`src/rtl/seq_stream_pkg.sv`:
```
// rtl/seq_stream_pkg.sv - shared state encoding and constants for the stream serializer
package seq_stream_pkg;

    typedef enum logic [1:0] {
        IDLE  = 2'b00,
        SHIFT = 2'b01,
        GAP   = 2'b10
    } state_t;

    localparam logic IDLE_BIT_DEFAULT = 1'b0;

endpackage

```
`src/rtl/stream_hold_buffer.sv`:
```
// rtl/stream_hold_buffer.sv - one-entry word buffer in front of the serializer shift register
module stream_hold_buffer #(
    parameter int WIDTH = 8
) (
    input  logic             clock,
    input  logic             reset,
    input  logic             load,
    input  logic             drain,
    input  logic [WIDTH-1:0] load_data,
    input  logic             load_last,
    output logic [WIDTH-1:0] data,
    output logic             last,
    output logic             full
);

    // A load on the same edge as a drain wins, so the buffer ends up holding the new word.
    always_ff @(posedge clock or negedge reset) begin
        if (!reset) begin
            data <= '0;
            last <= 1'b0;
            full <= 1'b0;
        end else if (load) begin
            data <= load_data;
            last <= load_last;
            full <= 1'b1;
        end else if (drain) begin
            full <= 1'b0;
        end
    end

endmodule

```
`src/rtl/stream_serializer.sv`:
```
// rtl/stream_serializer.sv - parallel word to serial bit stream with inter-frame idle gap
module stream_serializer
    import seq_stream_pkg::*;
#(
    parameter int   WIDTH      = 8,
    parameter bit   MSB_FIRST  = 1'b1,
    parameter int   GAP_CYCLES = 2,
    parameter logic IDLE_BIT   = IDLE_BIT_DEFAULT
) (
    input  logic             clock,
    input  logic             reset,
    input  logic [WIDTH-1:0] in_data,
    input  logic             in_valid,
    input  logic             in_last,
    output logic             in_ready,
    output logic             bit_out,
    output logic             bit_valid,
    output logic             frame_end,
    output logic             busy
);

    localparam int              CNT_W    = $clog2(WIDTH);
    localparam logic [CNT_W-1:0] LAST_BIT = CNT_W'(WIDTH - 1);
    localparam logic [3:0]      GAP_LAST = 4'(GAP_CYCLES == 0 ? 0 : GAP_CYCLES - 1);
    localparam bit              USE_GAP  = (GAP_CYCLES != 0);

    state_t             state;
    logic [WIDTH-1:0]   shreg;
    logic [WIDTH-1:0]   shreg_next;
    logic [CNT_W-1:0]   bit_cnt;
    logic [3:0]         gap_cnt;
    logic               cur_last;
    logic               started;

    logic [WIDTH-1:0]   hold_data;
    logic               hold_last;
    logic               hold_full;

    logic               accept;
    logic               word_done;
    logic               advance;
    logic               take_hold;
    logic               take_direct;

    // in_ready stays low until the first edge after reset release.
    assign in_ready = started && !hold_full;
    assign accept   = in_valid && in_ready;

    always_comb begin
        word_done   = (state == SHIFT) && (bit_cnt == LAST_BIT);
        advance     = (word_done && !(cur_last && USE_GAP))
                    || ((state == GAP) && (gap_cnt == GAP_LAST));
        take_hold   = advance && hold_full;
        take_direct = accept && ((state == IDLE) || (advance && !hold_full));
        shreg_next  = MSB_FIRST ? {shreg[WIDTH-2:0], 1'b0} : {1'b0, shreg[WIDTH-1:1]};
    end

    stream_hold_buffer #(
        .WIDTH(WIDTH)
    ) u_hold (
        .clock     (clock),
        .reset     (reset),
        .load      (accept && !take_direct),
        .drain     (take_hold),
        .load_data (in_data),
        .load_last (in_last),
        .data      (hold_data),
        .last      (hold_last),
        .full      (hold_full)
    );

    always_ff @(posedge clock or negedge reset) begin
        if (!reset) begin
            state    <= IDLE;
            shreg    <= '0;
            bit_cnt  <= '0;
            gap_cnt  <= '0;
            cur_last <= 1'b0;
            started  <= 1'b0;
        end else begin
            started <= 1'b1;
            if (take_hold) begin
                shreg    <= hold_data;
                cur_last <= hold_last;
                bit_cnt  <= '0;
                gap_cnt  <= '0;
                state    <= SHIFT;
            end else if (take_direct) begin
                shreg    <= in_data;
                cur_last <= in_last;
                bit_cnt  <= '0;
                gap_cnt  <= '0;
                state    <= SHIFT;
            end else begin
                case (state)
                    SHIFT: begin
                        if (word_done) begin
                            bit_cnt <= '0;
                            gap_cnt <= '0;
                            state   <= advance ? IDLE : GAP;
                        end else begin
                            bit_cnt <= bit_cnt + CNT_W'(1);
                            shreg   <= shreg_next;
                        end
                    end
                    GAP: begin
                        if (advance) begin
                            gap_cnt <= '0;
                            state   <= IDLE;
                        end else begin
                            gap_cnt <= gap_cnt + 4'd1;
                        end
                    end
                    default: state <= IDLE;
                endcase
            end
        end
    end

    assign bit_valid = (state == SHIFT);
    assign bit_out   = bit_valid ? (MSB_FIRST ? shreg[WIDTH-1] : shreg[0]) : IDLE_BIT;
    assign frame_end = word_done && cur_last;
    assign busy      = (state != IDLE) || hold_full;

endmodule

```
`config.mk`:
```
export PLATFORM = asap7
export DESIGN_NAME = stream_serializer
export DESIGN_NICKNAME = d
export VERILOG_FILES = /design/src/rtl/seq_stream_pkg.sv /design/src/rtl/stream_hold_buffer.sv /design/src/rtl/stream_serializer.sv
export SDC_FILE = /design/constraint.sdc
export NUM_CORES = 1
export LEC_CHECK = 0
export ABC_AREA = 0
export BUFFER_PORTS_ARGS = -buffer_cell BUFx2_ASAP7_75t_R
export CELL_PAD_IN_SITES_DETAIL_PLACEMENT = 1
export CELL_PAD_IN_SITES_GLOBAL_PLACEMENT = 2
export CORE_ASPECT_RATIO = 1.25
export CORE_MARGIN = 0.75
export CORE_UTILIZATION = 40
export CORNER = BC
export CTS_CLUSTER_DIAMETER = 50
export DETAILED_ROUTE_END_ITERATION = 8
export GPL_TIMING_DRIVEN = 0
export PLACE_DENSITY_LB_ADDON = 0.1
export SYNTH_ARGS = -nofsm -noshare
export SYNTH_HDL_FRONTEND = slang
export SYNTH_HIERARCHICAL = 1
export SYNTH_MINIMUM_KEEP_SIZE = 0
export SYNTH_SLANG_ARGS = --single-unit
```
`constraint.sdc`:
```
# times in ps, capacitances in fF
create_clock -name clock -period 280 [get_ports clock]
set_input_delay 42 -clock clock [delete_from_list [all_inputs] [get_ports clock]]
set_output_delay 42 -clock clock [all_outputs]
set_load 10 [all_outputs]
```
==> out/qor.log, run 1 <==
[run_status] status completed
[timing] min cycle time layout 267 ps
[clock_tree] clock tree root driver cell BUFx2_ASAP7_75t_R
[layout] ANT cells 0
[logic_synthesis] number of synthesized register bits 29
[critical_path] type of the setup path with the least slack register to register
[drt] total wire length 588 um
[drt] average detailed-routed wire length per instance 1.87 um
[clock_tree] CTS sink count 29
[timing] max-slew headroom at the worst pin 69.8%
[die] number of ports placed on the die boundary 17
[critical_path] Worst path top cell family by delay buffers and inverters
[logic_synthesis] combined area of all synthesized cells 26.8 um2
[logic_synthesis] Syn. warnings 33
[timing] smallest hold slack 19.2 ps
[timing] setup violation total in the final timing report 0
[global_route] number of global-route vias before repair 1992
[clock_tree] post-cts hold buffer count 0
[pwr] leakage power 18.9 nW
[clock_tree] clock input transition at the sequential cells of the worst setup and hold paths 20 ps
[drt] Via Count 2015
[critical_path] critical path buffer and inverter count 5
[global_route] Tot GR Track Use 8.25%
[critical_path] crit end category register
[die] initial cell density of the core 41.2%
[layout] Area Overhead vs Synth 18.4%
[timing] fin. max-slew vios 0
[layout] nets 261
[layout] proportion of layout cells with a drive suffix above 1 38.6%
[layout] filler cell count 486
[critical_path] Worst path max stage delay 41 ps
[critical_path] worst endpoint data arrival time 290 ps
[clock_tree] H-tree depth reported by CTS 2
[logic_synthesis] synthesized area per cell 0.135 um2
[place] pre-CTS worst setup slack 19.2 ps
[die] placeable core region 65.0 um2
[pwr] power per cell area 6210 mW/mm2
[die] Chip Height 10.6 um
[timing] achievable clock frequency 3750 MHz
[clock_tree] CTS tree built
[timing] Hold Fails Final Rpt 0
[drt] remaining number of nets flagged by the antenna check after routing 0
[min_path] classification of the worst-slack hold path input port to asynchronous set/reset pin
[critical_path] depth of the critical timing path with buffers and inverters included 9
[die] Die ar. 93.8 um2
[clock_tree] largest buffer count on any clock path 2
[critical_path] r2r worst-path depth 9
[global_route] maximum number of pins on one net before global-route repair 30
[drt] count of unresolved DRC violations after routing 0
[place] count of buffers from port buffering 16
[timing] measured slew at the worst slew-check pin 96.6 ps
[timing] worst clock skew 2.70 ps
[logic_synthesis] distinct cell type count of the synthesized netlist 33
[drt] number of search-and-repair iterations in the first detailed-routing pass 3
[die] die span in x 8.82 um
[critical_path] Worst Path Required 303 ps
[die] cell row count 33
[timing] unrepaired setup endpoints after global routing false
[critical_path] list of cells traversed by the critical path BUFx3 -> INVx1 -> OR5x1 -> BUFx2 -> AND2x2 -> OA211x2 -> BUFx6f -> INVx3 -> AO21x2
[critical_path] critical-path maximum fanout 10
[timing] Sum Neg Setup Slack 0 ps
[place] routability congestion estimate 0.530
[critical_path] Setup crit start kind register
[pwr] Design Power 197 uW
[timing] share of the cycle needed by the critical path after routing 95.2%
[logic_synthesis] share of the yosys chip area belonging to registers 41.1%
[global_route] first-pass GRT wire length 944 um
[critical_path] Critical-path top delay cell DFFASRHQNx1_ASAP7_75t_R
[pwr] Worst IR Drop VDD 0.00245 V
[place] Detail Placement HPWL 422 um
[clock_tree] number of buffers inserted during clock tree synthesis 5
[drt] post-detailed-route via-to-cell ratio 6.40
[job] Maximum Capacitance Violations 0
[drt] number of violations reported at the end of detailed-routing iteration 0 32
[timing] final critical-path setup slack 13.5 ps
[logic_synthesis] Post-Syn Instances 198
[clock_tree] setup repair bufs after CTS 0
[clock_tree] insertion delay to the later sink of the worst-skew pair 36 ps
[clock_tree] cts repair resizes 0
[global_route] grt ovf 0
## registers in the layout, summed over array words and instances (netlist names)
register and cells:
cur_last 1, u_hold/full 1, shreg 8, bit_cnt 3, started 1, u_hold/last 1
u_hold/data 8, state 2, gap_cnt 4
## Yosys cell counts (all sizes together)
library cell	instances	share of area (%)
DFFASRHQN	29	41
INV	29	5.1
AND2	25	8.2
AND3	14	4.6
AO21	14	5.1
BUF	10	4.4
OA211	9	3.9
AND4	8	3.1
OA21	8	3.1
OR5	8	3.5
AO32	7	3.1
NAND2	6	2.0
NOR2	5	1.6
OR2	4	1.3
OAI21	3	1.3
OR3	3	0.98
XNOR2	3	1.8
AO221	2	1.1
OR4	2	0.76
TIEHI	2	0.33
AND5	1	0.44
AO22	1	0.49
AOI21	1	0.44
AOI22	1	0.54
NOR3	1	0.60
OA31	1	0.82
OA33	1	0.54
## power by group
group | switching, mW | leakage [nW] | internal (mW)
clock network | 0.0523 | 0.413 | 0.0445
logic | 0.00903 | 15.5 | 0.00271
registers | 0.000123 | 2.96 | 0.0882
total | 0.0615 | 18.9 | 0.135
## placed cells by master (no fill, tap or decap), drive strengths merged
cell / instances
AO21: 14
XNOR2: 3
TIEHI: 30
AND5: 1
NOR2: 5
OAI21: 3
AOI22: 1
AND2: 25
OR5: 8
AO32: 7
BUF: 33
AO221: 2
DFFASRHQN: 29
NOR3: 1
AND4: 8
OR4: 2
AND3: 14
OA33: 1
OA31: 1
OR2: 4
AOI21: 1
INV: 29
OR3: 3
AO22: 1
OA21: 8
OA211: 9
NAND2: 6
## cell families after synthesis
kind of cell,share of synthesized area [%]
and+or+nand+nor,27.0
AOI/OAI and AO/OA,20.3
buffers and inverters,9.53
DFF,41.1
xor gates and xnor gates,1.80
other,0.327
## worst paths after layout
| check | start | to | slack [ps] |
|---|---|---|---|
| setup / recovery | state[0] | u_hold/data[5] | 13 |
| hold / removal | reset | u_hold/data[4] | 19 |
| setup reg to reg | state[0] | u_hold/data[5] | 13 |
| hold reg to reg | u_hold/full | u_hold/full | 38 |
| max in group asynchronous | reset | gap_cnt[2] | 240 |
| min in group clock | in_data[0] | u_hold/data[0] | 30 |
## metrics by stage
stage | util (%) | cells | cell area (um2)
global placement | 47.9 | 308 | 31.1
floorplan | - | 226 | 28.0
detailed placement | 47.9 | 308 | 31.1
finish | 48.8 | 315 | 31.7
CTS | 48.8 | 315 | 31.7
global route | 48.8 | 315 | 31.7
## cell type report
cell class                 instances  area (um2)  area share (%)
multi-input combinational        128        13.1            41.4
sequential                        29        11.0            34.7
tap                               66        1.92            6.07
inverter                          29        1.37            4.32
tie                               30        1.31            4.14
buffer                            10        1.18            3.73
timing repair buffer              16        1.17            3.68
clock buffer                       7       0.612            1.93
## per-layer routing
metal / vias up / GRT usage, % / share of wire (%) / wire [um]
M1: 769 / - / - / -
M2: 1170 / 16.7 / 40 / 234
M3: 62 / 18.9 / 54 / 317
M4: 14 / 2.02 / 4.1 / 24
M5: 0 / 2.03 / 2.2 / 13
M6: 0 / 0 / 0 / 0
M7: - / 0 / 0 / 0
Note: power is estimated with default switching activity, not from simulation.
==> run 2: changes to the inputs <==
--- a/config.mk
+++ b/config.mk
@@ -9,7 +9,7 @@
 export BUFFER_PORTS_ARGS = -buffer_cell BUFx2_ASAP7_75t_R
 export CELL_PAD_IN_SITES_DETAIL_PLACEMENT = 1
 export CELL_PAD_IN_SITES_GLOBAL_PLACEMENT = 2
-export CORE_ASPECT_RATIO = 1.25
+export CORE_ASPECT_RATIO = 1.1
 export CORE_MARGIN = 0.75
 export CORE_UTILIZATION = 40
 export CORNER = BC
@@ -17,6 +17,7 @@
 export DETAILED_ROUTE_END_ITERATION = 8
 export GPL_TIMING_DRIVEN = 0
 export PLACE_DENSITY_LB_ADDON = 0.1
+export RECOVER_POWER = 25
 export SYNTH_ARGS = -nofsm -noshare
 export SYNTH_HDL_FRONTEND = slang
 export SYNTH_HIERARCHICAL = 1
==> run 2 against run 1 <==
Against the previous run: die area shrank 0.13%; global-route usage shrank 0.46 points; final cell count shrank 1.3%; power shrank 0.53%; core utilization shrank 0.28 points; hold slack lost 0.17 ps; count of clock-buffer cells in the layout is the same; via count shrank 2.7%; non-clock buffer count is the same; critical path type unchanged; largest cell class unchanged; largest power group unchanged.
==> out/qor.log, run 2 (synthesis gave the netlist of run 1 again) <==
[run_status] status completed
[critical_path] Setup crit start kind register
[clock_tree] number of buffers inserted during clock tree synthesis 5 [unchanged]
[die] placeable core region 65.1 um2 [+0.20%]
[timing] measured slew at the worst slew-check pin 93.1 ps [-3.55 ps]
[timing] unrepaired setup endpoints after global routing false
[layout] ANT cells 0 [unchanged]
[global_route] Tot GR Track Use 7.79% [-0.46 points]
[timing] Sum Neg Setup Slack 0 ps [unchanged]
[timing] fin. max-slew vios 0 [unchanged]
[layout] leading cell types in the layout, fill and taps excluded TIEHIx1_ASAP7_75t_R (30), DFFASRHQNx1_ASAP7_75t_R (29), INVx1_ASAP7_75t_R (26)
[timing] Hold Fails Final Rpt 0 [unchanged]
[clock_tree] clock input transition at the sequential cells of the worst setup and hold paths 20 ps [about the same]
[drt] number of violations reported at the end of detailed-routing iteration 0 24 [-25%]
[critical_path] type of the setup path with the least slack register to register
[critical_path] crit end category register
[drt] post-detailed-route via-to-cell ratio 6.30 [-1.5%]
[clock_tree] clock tree root driver cell BUFx2_ASAP7_75t_R
[global_route] maximum number of pins on one net before global-route repair 30 [unchanged]
[place] Detail Placement HPWL 408 um [-3.3%]
[clock_tree] insertion delay to the later sink of the worst-skew pair 36 ps [about the same]
[critical_path] r2r worst-path depth 9 [unchanged]
[pwr] Design Power 196 uW [-0.53%]
[layout] nets 261 [unchanged]
[drt] number of search-and-repair iterations in the first detailed-routing pass 3 [unchanged]
[die] number of ports placed on the die boundary 17 [unchanged]
[clock_tree] cts repair resizes 0 [unchanged]
[die] die span in x 9.30 um [+5.5%]
[timing] achievable clock frequency 3820 MHz [+1.8%]
[clock_tree] post-cts hold buffer count 0 [unchanged]
[drt] remaining number of nets flagged by the antenna check after routing 0 [unchanged]
[clock_tree] CTS tree built
[clock_tree] CTS sink count 29 [unchanged]
[layout] share of the core filled with cells in the final layout 48.5% [-0.28 points]
[timing] setup violation total in the final timing report 0 [unchanged]
[pwr] leakage power 18.9 nW [unchanged]
[critical_path] Register-to-Register Setup Slack 18 ps [+5 ps]
[global_route] number of global-route vias before repair 1886 [-5.3%]
[clock_tree] largest buffer count on any clock path 2 [unchanged]
[drt] total wire length 566 um [-3.7%]
[die] cell row count 31 [-6.1%]
[layout] proportion of layout cells with a drive suffix above 1 38.6% [unchanged]
[critical_path] list of cells traversed by the critical path BUFx3 -> INVx1 -> OR5x1 -> BUFx2 -> AND2x2 -> OA211x2 -> BUFx6f -> INVx3 -> AO21x2
[global_route] grt ovf 0 [unchanged]
[pwr] power per cell area 6200 mW/mm2 [-0.16%]
[drt] Via Count 1960 [-2.7%]
[critical_path] Worst path max stage delay 41 ps [about the same]
[layout] registers with the most flip-flops shreg: 8 flops, u_hold/data: 8 flops, gap_cnt: 4 flops
[die] Die ar. 93.7 um2 [-0.13%]
[timing] worst clock skew 3.26 ps [+0.557 ps]
[layout] Area Overhead vs Synth 18.0%
[min_path] classification of the worst-slack hold path input port to asynchronous set/reset pin
[layout] leading cell type in the layout, fill and taps excluded TIEHIx1_ASAP7_75t_R
[clock_tree] setup repair bufs after CTS 0 [unchanged]
[place] count of buffers from port buffering 16 [unchanged]
[die] Chip Height 10.1 um [-5.3%]
[place] routability congestion estimate 0.539 [+1.6%]
[clock_tree] H-tree depth reported by CTS 2 [unchanged]
[job] Maximum Capacitance Violations 0 [unchanged]
[die] initial cell density of the core 41.1% [-0.083 points]
[drt] count of unresolved DRC violations after routing 0 [unchanged]
[critical_path] critical-path maximum fanout 10 [unchanged]
[timing] share of the cycle needed by the critical path after routing 93.5% [-1.6 points]
[critical_path] destination of the worst register-to-register timing path u_hold/data[5]
[critical_path] reg2reg start state[0]
[critical_path] Critical-path top delay cell DFFASRHQNx1_ASAP7_75t_R
[pwr] Worst IR Drop VDD 0.00230 V [-6.2%]
[global_route] first-pass GRT wire length 904 um [-4.2%]
[drt] average detailed-routed wire length per instance 1.82 um [-2.5%]
[critical_path] Worst Path Required 303 ps [about the same]
[critical_path] worst endpoint data arrival time 285 ps [-5 ps]
[timing] min cycle time layout 262 ps [-4.60 ps]
[timing] max-slew headroom at the worst pin 70.9% [+1.1 points]
[run 2: cell counts in the layout (fill, tap and decap cells not counted)]
No cell type changed its count.
[run 2: stage by stage]
step | hold slack, ps | area (um2) | setup WS, ps | std cells
floorplan | 25.1 | 28.0 | 41.0 | 226
global placement | 37.9 | 31.0 | 20.1 | 304
detailed placement | 38.7 | 31.0 | 21.4 | 304
CTS | 19.4 | 31.6 | 18.5 | 311
global route | 18.4 | 31.6 | 7.50 | 311
finish | 19.0 | 31.6 | 18.1 | 311
[run 2: how the worst max path moves through the flow]
| stage | startpoint | to | slack [ps] | cells after the start |
|---|---|---|---|---|
| finish | state[0] | u_hold/data[5] | 18 | 9 |
| CTS | state[0] | u_hold/data[6] | 19 | 9 |
| floorplan | u_hold/full | u_hold/data[0] | 41 | 8 |
| global placement | state[0] | u_hold/data[7] | 20 | 9 |
| detailed placement | state[0] | u_hold/data[7] | 21 | 9 |
| global route | state[0] | u_hold/data[5] | 8 | 9 |
[run 2: area by class of cell]
class / count / area, um2
fill: 485 / 33.5
inverter: 29 / 1.37
buffer: 10 / 1.18
tie: 30 / 1.31
sequential: 29 / 11.0
timing repair buffer: 16 / 1.17
multi-input combinational: 128 / 13.1
tap: 62 / 1.81
clock buffer: 7 / 0.612
[run 2: power breakdown]
group          leakage [nW]  switching (mW)  internal (mW)
Combinational          15.5         0.00897        0.00271
Sequential             2.96        0.000119         0.0882
Clock                 0.413          0.0513         0.0445
[run 2: worst max-delay path, delay by kind of cell, from the launching register on]
kind	cells	cell delay, ps
and+or+nand+nor	2	63
AOI/OAI and AO/OA	2	44
buffers and inverters	5	96
DFF	1	41
[run 2: metal layers]
metal / GRT usage, % / wire length [um] / up-vias
M5: 1.71 / 9 / 0
M2: 17.7 / 239 / 1099
M7: 0 / 0 / -
M6: 0 / 0 / 0
M4: 2.25 / 33 / 13
M1: - / - / 769
M3: 16.0 / 283 / 79
